## src/rtl/arbiter_rr_merge.sv

```systemverilog
// Round-robin N-to-1 merge: grants one valid input per cycle starting at a rotating
// priority pointer and registers {source index, payload} into a single output stage.
module arbiter_rr_merge #(
    parameter int p_nbits   = 32,
    parameter int p_ninputs = 8,
    localparam int c_iw     = $clog2(p_ninputs)
) (
    input  logic                    clk,
    input  logic                    reset,
    input  logic                    valid       [0:p_ninputs-1],
    input  logic [p_nbits-1:0]      message_in  [0:p_ninputs-1],
    output logic                    ready_out   [0:p_ninputs-1],
    output logic                    valid_out,
    input  logic                    ready,
    output logic [p_nbits+c_iw-1:0] message_out
);

    // Handshake: a transfer happens on a rising edge where valid and ready are both
    // high on the same channel; valid never waits on ready, ready may look at valid.

    logic                    out_valid_q;
    logic [p_nbits+c_iw-1:0] out_msg_q;
    logic [c_iw-1:0]         ptr_q;

    logic                    grant_valid;
    logic [c_iw-1:0]         grant_idx;
    logic [c_iw-1:0]         search_idx;
    logic                    can_load;
    logic                    accept;

    // Search from the pointer upward; c_iw-bit addition wraps since N is a power of two.
    always_comb begin
        grant_valid = 1'b0;
        grant_idx   = '0;
        search_idx  = '0;
        for (int k = 0; k < p_ninputs; k++) begin
            search_idx = ptr_q + c_iw'(k);
            if (!grant_valid && valid[search_idx]) begin
                grant_valid = 1'b1;
                grant_idx   = search_idx;
            end
        end
    end

    assign can_load = !out_valid_q || ready;
    assign accept   = !reset && grant_valid && can_load;

    always_comb begin
        for (int i = 0; i < p_ninputs; i++) begin
            ready_out[i] = accept && (grant_idx == c_iw'(i));
        end
    end

    always_ff @(posedge clk or posedge reset) begin
        if (reset) begin
            out_valid_q <= 1'b0;
            out_msg_q   <= '0;
            ptr_q       <= '0;
        end else if (accept) begin
            out_valid_q <= 1'b1;
            out_msg_q   <= {grant_idx, message_in[grant_idx]};
            ptr_q       <= grant_idx + c_iw'(1);
        end else if (out_valid_q && ready) begin
            out_valid_q <= 1'b0;
        end
    end

    assign valid_out   = out_valid_q;
    assign message_out = out_msg_q;

endmodule
```

## config.mk

```make
export PLATFORM = asap7
export DESIGN_NAME = arbiter_rr_merge
export DESIGN_NICKNAME = d
export VERILOG_FILES = /design/src/rtl/arbiter_rr_merge.sv
export SDC_FILE = /design/constraint.sdc
export NUM_CORES = 1
export LEC_CHECK = 0
export BUFFER_PORTS_ARGS = -buffer_cell BUFx3_ASAP7_75t_R
export CAP_MARGIN = 10
export CORE_MARGIN = 0.5
export CORE_UTILIZATION = 49
export CORNER = BC
export CTS_BUF_LIST = BUFx16f_ASAP7_75t_R
export DETAILED_ROUTE_END_ITERATION = 16
export GPL_ROUTABILITY_DRIVEN = 1
export PLACE_DENSITY_LB_ADDON = 0.1
export SLEW_MARGIN = 30
export SYNTH_ARGS = -nofsm -noshare
export SYNTH_HDL_FRONTEND = slang
export SYNTH_SLANG_ARGS = --single-unit
export TNS_END_PERCENT = 1
```

## constraint.sdc

```tcl
# times in ps, capacitances in fF
create_clock -name clk -period 500 [get_ports clk]
set_input_delay 75 -clock clk [delete_from_list [all_inputs] [get_ports clk]]
set_output_delay 75 -clock clk [all_outputs]
set_load 3 [all_outputs]
```

# After elaboration in Yosys (flattened, before gate mapping)
# Index checks and enable logic that the tools add are counted.
# W data, S select, Z words.
# totals
mem_bits_rw	0
regBits	39
n_memories	0
latchBits	0
word_cells	111
mem_bits_ro	0
input_bits	267
# classes
div	0
eq_ne	7
order_cmp	9
n_bitwise	9
add_sub_neg	8
reduce_logical	30
muxes	45
multipliers	0
shifts	0
# op_table
cell	count
$bmux W32 S3	1
$mux W32	2
$ge A4 B4 Y1 const B	9
$not A3 Y4	9
$mux W1	26
$bmux W1 S3	8
$mux W3	8
$logic_and A1 B1 Y1	18
$add A3 B3 Y3 const B	4
$eq A3 B3 Y1 const B	4
$logic_not A1 Y1	9
$add A3 B1 Y3 const B	2
$add A3 B2 Y3 const B	2
$eq A3 B2 Y1 const B	2
$eq A3 B1 Y1 const B	1
$logic_not A3 Y1	1
$reduce_bool A2 Y1	1
$logic_or A1 B1 Y1	1

# Longest topological paths before layout
# Gate-level depths: netlist of the first run.
# logic_depth
word_depth	30
mapped_depth	13
depth_no_buf	10

# Least setup slack after synthesis of the first run
# OpenSTA, ideal clock, no wires.
# synth_timing
kind	register to output
start	register ptr_q[2]
end	output port ready_out[4] (netlist bit)
arrival_time_ps	329.4
stages_incl_launch_ff	11
path_slack_ps	95.6
path_buffers	2
path_cell_list	DFFASRHQNx1 -> INVx1 -> XNOR2x2 -> OR3x1 -> OA211x2 -> AND5x2 -> AOI211x1 -> AND4x1 -> BUFx2 -> BUFx2 -> AND3x1
# synth_lines
element	line_no	source
start: declaration	23	logic [c_iw-1:0] ptr_q;
start signal: assignment	62	ptr_q <= grant_idx + c_iw'(1);
end: declaration	12	output logic ready_out [0:p_ninputs-1],

==> results of run 1 <==
-- worst max-delay path by stage --
stage | from | to | slack [ps] | cells past startpoint
after floorplan | ptr_q[2] | ready_out[4] | 96 | 10
after global placement | ptr_q[1] | ready_out[6] | 71 | 10
after detailed placement | ptr_q[1] | ready_out[6] | 69 | 10
after CTS | ptr_q[1] | ready_out[6] | 33 | 10
after global routing | ptr_q[1] | ready_out[6] | 17 | 10
final | ptr_q[0] | ready_out[6] | 23 | 10
-- routing by layer --
metal / global-route usage / part of all wire
M3: 0.298 / 0.44
M7: 0 / 0
M2: 0.392 / 0.34
M6: 0 / 0
M5: 0.0617 / 0.058
M4: 0.0622 / 0.16
-- registers in the layout, summed over array words and instances, names as in the netlist --
register / cells
message_out: 35
ptr_q: 3
valid_out: 1
-- metrics by stage --
stage | hold slack (ps) | setup WS, ps
2_1_floorplan | 38.3 | 95.6
3_3_place_gp | 39.9 | 71.4
3_5_place_dp | 39.8 | 68.7
4_1_cts | 40.0 | 32.7
5_1_grt | 41.4 | 17.0
6_report | 39.7 | 22.5
-- synthesized netlist by cell type (3+ instances only) --
master       count
AND2x2          22
AND3x1         171
AND4x1           3
AO211x2          3
AO21x1          11
AO221x1          3
AO22x1           3
AO32x1          64
AOI22x1          7
BUFx2           57
BUFx3           11
BUFx4f           3
BUFx6f           3
DFFASRHQNx1     39
INVx1           51
NAND2x1         13
NOR2x1          40
NOR3x1           6
OA211x2         18
OA21x2          47
OA31x2          33
OAI21x1          4
OR2x2            4
OR3x1            9
OR4x1           41
OR5x1            3
XNOR2x2          5
-- cell type report --
type | instances | area, um^2
multi-input combinational | 525 | 57.6
fill | 977 | 52.1
timing repair buffer | 326 | 28.7
sequential | 39 | 14.8
tap | 94 | 2.74
inverter | 51 | 2.23
tie | 39 | 1.71
clock buffer | 5 | 1.60
clock inverter | 3 | 0.233
-- cells by family after synthesis --
logic type,synth area share
compound gates,0.334
xor+xnor,0.0143
simple gates,0.367
other cells,0.000544
flops,0.184
buf+inv,0.101
-- critical path, stage by stage, from the launching register on --
cell	delay [ps]
DFFASRHQNx1	42
BUFx6f	19
INVx1	35
OA211x2	48
OR3x1	31
OA211x2	33
AND5x2	28
AND3x1	23
OR3x1	41
AND3x2	33
BUFx3	23
==> flow_summary.toml, run 1 <==
[final_layout]
fin_cells = 1082
fin_util = 0.678
final_common_cell = "BUFx3"
fin_area_um2 = 110
final_cell_mix = "BUFx3 (323), AND3x1 (171), AO32x1 (64)"
final_nets = 1254
drive_above_1_share = 0.480
area_growth_pct = 36.3
diodes = 0

[place]
gp_congestion = 0.619
portBuffers = 310
dpl-instance-area_um2 = 108
hpwl_mm = 1.91
placedCellCount = 1074

[synthesis]
synth_top_area_share = 0.186
syn_avg_cell_area_um2 = 0.117
synth_area_leaders = "AND3x1 (19%), DFFASRHQNx1 (18%), AO32x1 (9.3%)"
yosysWarnings = 1
ys_ff_latch = 39
yosysSeqAreaShare = 0.184
ys.flop_type = "DFFASRHQNx1"
synthesis.area_um2 = 80.4
synth_cell_type_count = 40
synth_async_sr_flop_share = 1.00
syn_inst = 690
yosysTopAreaCell = "AND3x1"

[clock_tree]
cts_resized = 0
cts_setup_buffers = 0
clockRootBuffer = "BUFx16f"
clock_latency_ps = 33
cts_buffers = 5
cts_max_level = 2
ctsHoldBuffers = 0
clockBufferDepth = 2
tritoncts = "done"
clk_pin_slew_ps = 9
cts.sinks = 39

[route]
wl_mm = 2.65
avgRoutedWirePerCell_um = 2.45
dr.pass1.iters = 4
m2Wirelength_um = 914
routed_via_density = 7.90
initialDrtViolationCount = 305
drc = 0
vias = 8550
drtAntennaViolNets = 0
m3RoutedLength_mm = 1.16
dr_wl_m4_um = 420

[die]
dieHeight_um = 13.8
start_util = 0.497
dieWidth_um = 13.8
boundaryPins = 311
num_rows = 47
dieArea_um2 = 191
fp.coreArea_um2 = 162

[critical_path]
cp-start-kind = "flop"
critPathRequiredTime_ps = 425
crit_arrival_ps = 402
reg2reg_from = "ptr_q[1]"
r2r_setup_slack_ps = 48
criticalPathCategory = "flop to output port"
r2r-end = "message_out[29]"
path_max_fanout = 23
crit_path_end_kind = "output port"
rr_worst_depth = 12

[run_status]
outcome = "completed"

[min_path]
hold_path.class = "flop to flop"
worstHoldStart = "message_out[34]"
holdPathEnd = "message_out[34]"
worstHoldPathCells = 1

[sta]
fin_crit_ps = 477
period_share = 0.955
clock.fmax_ghz = 2.09
setup_viol = 0
maxSlewHeadroom = 0.494
hold_violations = 0
fin_skew_ps = 2.21
final.setup.tns_ps = 0
worstMarginPinSlew_ps = 162
slew_violations = 0
rsz0062_at_grt = "no"

[global_route]
grt.total_usage = 0.165
grt_max_degree = 84
grt_pass1_vias = 7772
overflow = 0
grt_pass1_wl_mm = 4.00

[job]
max_cap_violations = 0
Power of run 1 is left out: the tool's default activity adds up to more than one toggle a clock period on the data nets, which glitch-free logic cannot reach.
==> inputs of run 2 (changes only) <==
--- a/config.mk
+++ b/config.mk
@@ -5,15 +5,16 @@
 export SDC_FILE = /design/constraint.sdc
 export NUM_CORES = 1
 export LEC_CHECK = 0
+export ABC_AREA = 1
 export BUFFER_PORTS_ARGS = -buffer_cell BUFx3_ASAP7_75t_R
 export CAP_MARGIN = 10
 export CORE_MARGIN = 0.5
-export CORE_UTILIZATION = 49
+export CORE_UTILIZATION = 56
 export CORNER = BC
 export CTS_BUF_LIST = BUFx16f_ASAP7_75t_R
 export DETAILED_ROUTE_END_ITERATION = 16
 export GPL_ROUTABILITY_DRIVEN = 1
-export PLACE_DENSITY_LB_ADDON = 0.1
+export PLACE_DENSITY = 0.95
 export SLEW_MARGIN = 30
 export SYNTH_ARGS = -nofsm -noshare
 export SYNTH_HDL_FRONTEND = slang
==> constraint.sdc (replaced) <==
# times in ps, capacitances in fF
create_clock -name clk -period 620 [get_ports clk]
set_input_delay 93 -clock clk [delete_from_list [all_inputs] [get_ports clk]]
set_output_delay 93 -clock clk [all_outputs]
set_load 3 [all_outputs]
==> run 2 against run 1 <==
Against the previous run:
- wire length increased by 6.2%
- register-to-register slack got worse by 16 ps
- flip-flop and latch count unchanged
- critical path depth increased by 10
- die area increased by 18%
- worst setup slack improved by 9.9 ps
- sequential share of layout area decreased by 2.8 points
==> flow_summary.toml, run 2 <==
[global_route]
grt.total_usage = 0.152
grt_pass1_wl_mm = 4.46
grt_pass1_vias = 9240
grt_max_degree = 110
overflow = 0

[sta]
period_share = 0.948
rsz0062_at_grt = "no"
setup_viol = 0
fin_crit_ps = 588
fin_skew_ps = 2.24
maxSlewHeadroom = 0.144
slew_violations = 0
clock.fmax_ghz = 1.70
worstMarginPinSlew_ps = 274
hold_violations = 0
final.setup.tns_ps = 0

[die]
fp.coreArea_um2 = 192
start_util = 0.573
num_rows = 51
boundaryPins = 311
dieArea_um2 = 225
dieHeight_um = 15.0
dieWidth_um = 15.0

[synthesis]
yosysMostFrequentCell = "OAI21x1"
yosysWarnings = 1
ys.flop_type = "DFFASRHQNx1"
synth_top_area_share = 0.244
synthesis.area_um2 = 110
synth_area_leaders = "NAND3x1 (24%), OAI21x1 (22%), AOI21x1 (16%)"
yosysTopAreaCell = "NAND3x1"
ys_ff_latch = 39
synth_async_sr_flop_share = 1.00
syn_inst = 863
synth_cell_type_count = 30
syn_avg_cell_area_um2 = 0.127
yosysSeqAreaShare = 0.135
synth_commonest_cells = "OAI21x1 (211), NAND3x1 (167), AOI21x1 (146), NAND2x1 (68), INVx1 (54)"

[route]
vias = 9424
drc = 0
drtAntennaViolNets = 0
routed_via_density = 7.51
initialDrtViolationCount = 316
avgRoutedWirePerCell_um = 2.24
wl_mm = 2.82
dr.pass1.iters = 6

[critical_path]
critPathRequiredTime_ps = 648
path_max_fanout = 55
crit_chain = "BUFx3, INVx2, NAND2x1, AOI21x1, OAI21x1, NAND2x1, INVx2, NAND3x2, NOR3x2, NAND2x1, NOR2x1, NOR2x1, NAND2x2, BUFx6f, BUFx16f, BUFx16f, OAI21x1, AOI21x1, OAI21x1, NAND3x1"
cp-start-kind = "flop"
slowest_stage = "INVx2"
reg2reg_from = "ptr_q[0]"
rr_worst_depth = 20
r2r_setup_slack_ps = 32
worst_path_largest_cell_delay_ps = 45
criticalPathCategory = "flop to flop"
crit_path_end_kind = "flop"
crit_arrival_ps = 615
r2r-end = "message_out[27]"

[clock_tree]
cts.sinks = 39
tritoncts = "done"
clk_pin_slew_ps = 9
clock_latency_ps = 33
cts_resized = 0
clockRootBuffer = "BUFx16f"
clockBufferDepth = 2
cts_max_level = 2
cts_buffers = 5
ctsHoldBuffers = 0
cts_setup_buffers = 0

[min_path]
hold_path.class = "flop to flop"
worstHoldStart = "message_out[32]"
worstHoldPathCells = 2
holdPathEnd = "message_out[32]"

[place]
gp_congestion = 0.587
portBuffers = 310
hpwl_mm = 2.13

[final_layout]
final_nets = 1419
final_common_cell = "BUFx3"
final_cell_mix = "BUFx3 (319), OAI21x1 (211), NAND3x1 (166)"
diodes = 0
largest_reg_flops = 35
drive_above_1_share = 0.323
area_growth_pct = 25.8

[run_status]
outcome = "completed"

[job]
max_cap_violations = 0
[run 2: metrics by stage]
stage,utilization,setup WS (ps),hold slack [ps],instances,cell area [um^2]
after floorplan,-,182,51.3,901,112
after global placement,0.705,96.3,48.2,1244,135
after detailed placement,0.706,86.1,48.8,1244,135
after CTS,0.715,46.7,49.4,1252,137
after global routing,0.720,15.3,51.4,1255,138
final,0.720,32.4,49.3,1255,138
[run 2: area by class of cell]
type | instances | area [um^2]
multi-input combinational | 676 | 84.0
clock inverter | 3 | 0.248
tap | 102 | 2.97
inverter | 61 | 2.81
sequential | 39 | 14.8
tie | 39 | 1.71
fill | 901 | 53.7
timing repair buffer | 330 | 30.0
clock buffer | 5 | 1.60
[run 2: worst max-delay path, delay by kind of cell (launching register included)]
| kind | cells | cell delay [ps] |
|---|---|---|
| buffers and inverters | 6 | 178 |
| and+or+nand+nor | 9 | 176 |
| AOI/OAI and AO/OA | 5 | 89 |
| DFF | 1 | 39 |
[run 2: worst max-delay path by stage]
stage,start,endpoint,slack [ps],cells after the start
final,ptr_q[0],message_out[27],32,20
after CTS,ptr_q[0],ready_out[0],47,18
after global routing,ptr_q[0],ready_out[4],15,18
after floorplan,valid[2],ready_out[3],182,16
after global placement,ptr_q[0],ready_out[0],96,18
after detailed placement,ptr_q[0],ready_out[0],86,18
[run 2: kinds of logic (layout without fill, tap and decap cells)]
kind of cell,count (synthesis),count (layout),synth area share
other,1,39,0.000398
XOR/XNOR,6,6,0.00876
AND/OR/NAND/NOR,302,302,0.364
flip-flops,39,39,0.135
AO/OA/AOI/OAI,368,368,0.389
buffers and inverters,147,399,0.104
[run 2: metal layers]
layer | wire length, um | part of all wire | vias to the layer above | track usage
M5 | 138 | 0.049 | 0 | 0.0454
M4 | 374 | 0.13 | 185 | 0.0402
M6 | 0 | 0 | 0 | 0
M7 | 0 | 0 | - | 0
M2 | 892 | 0.32 | 4961 | 0.343
M3 | 1410 | 0.50 | 753 | 0.308
M1 | - | - | 3525 | -
Power of run 2 is left out for the same reason.
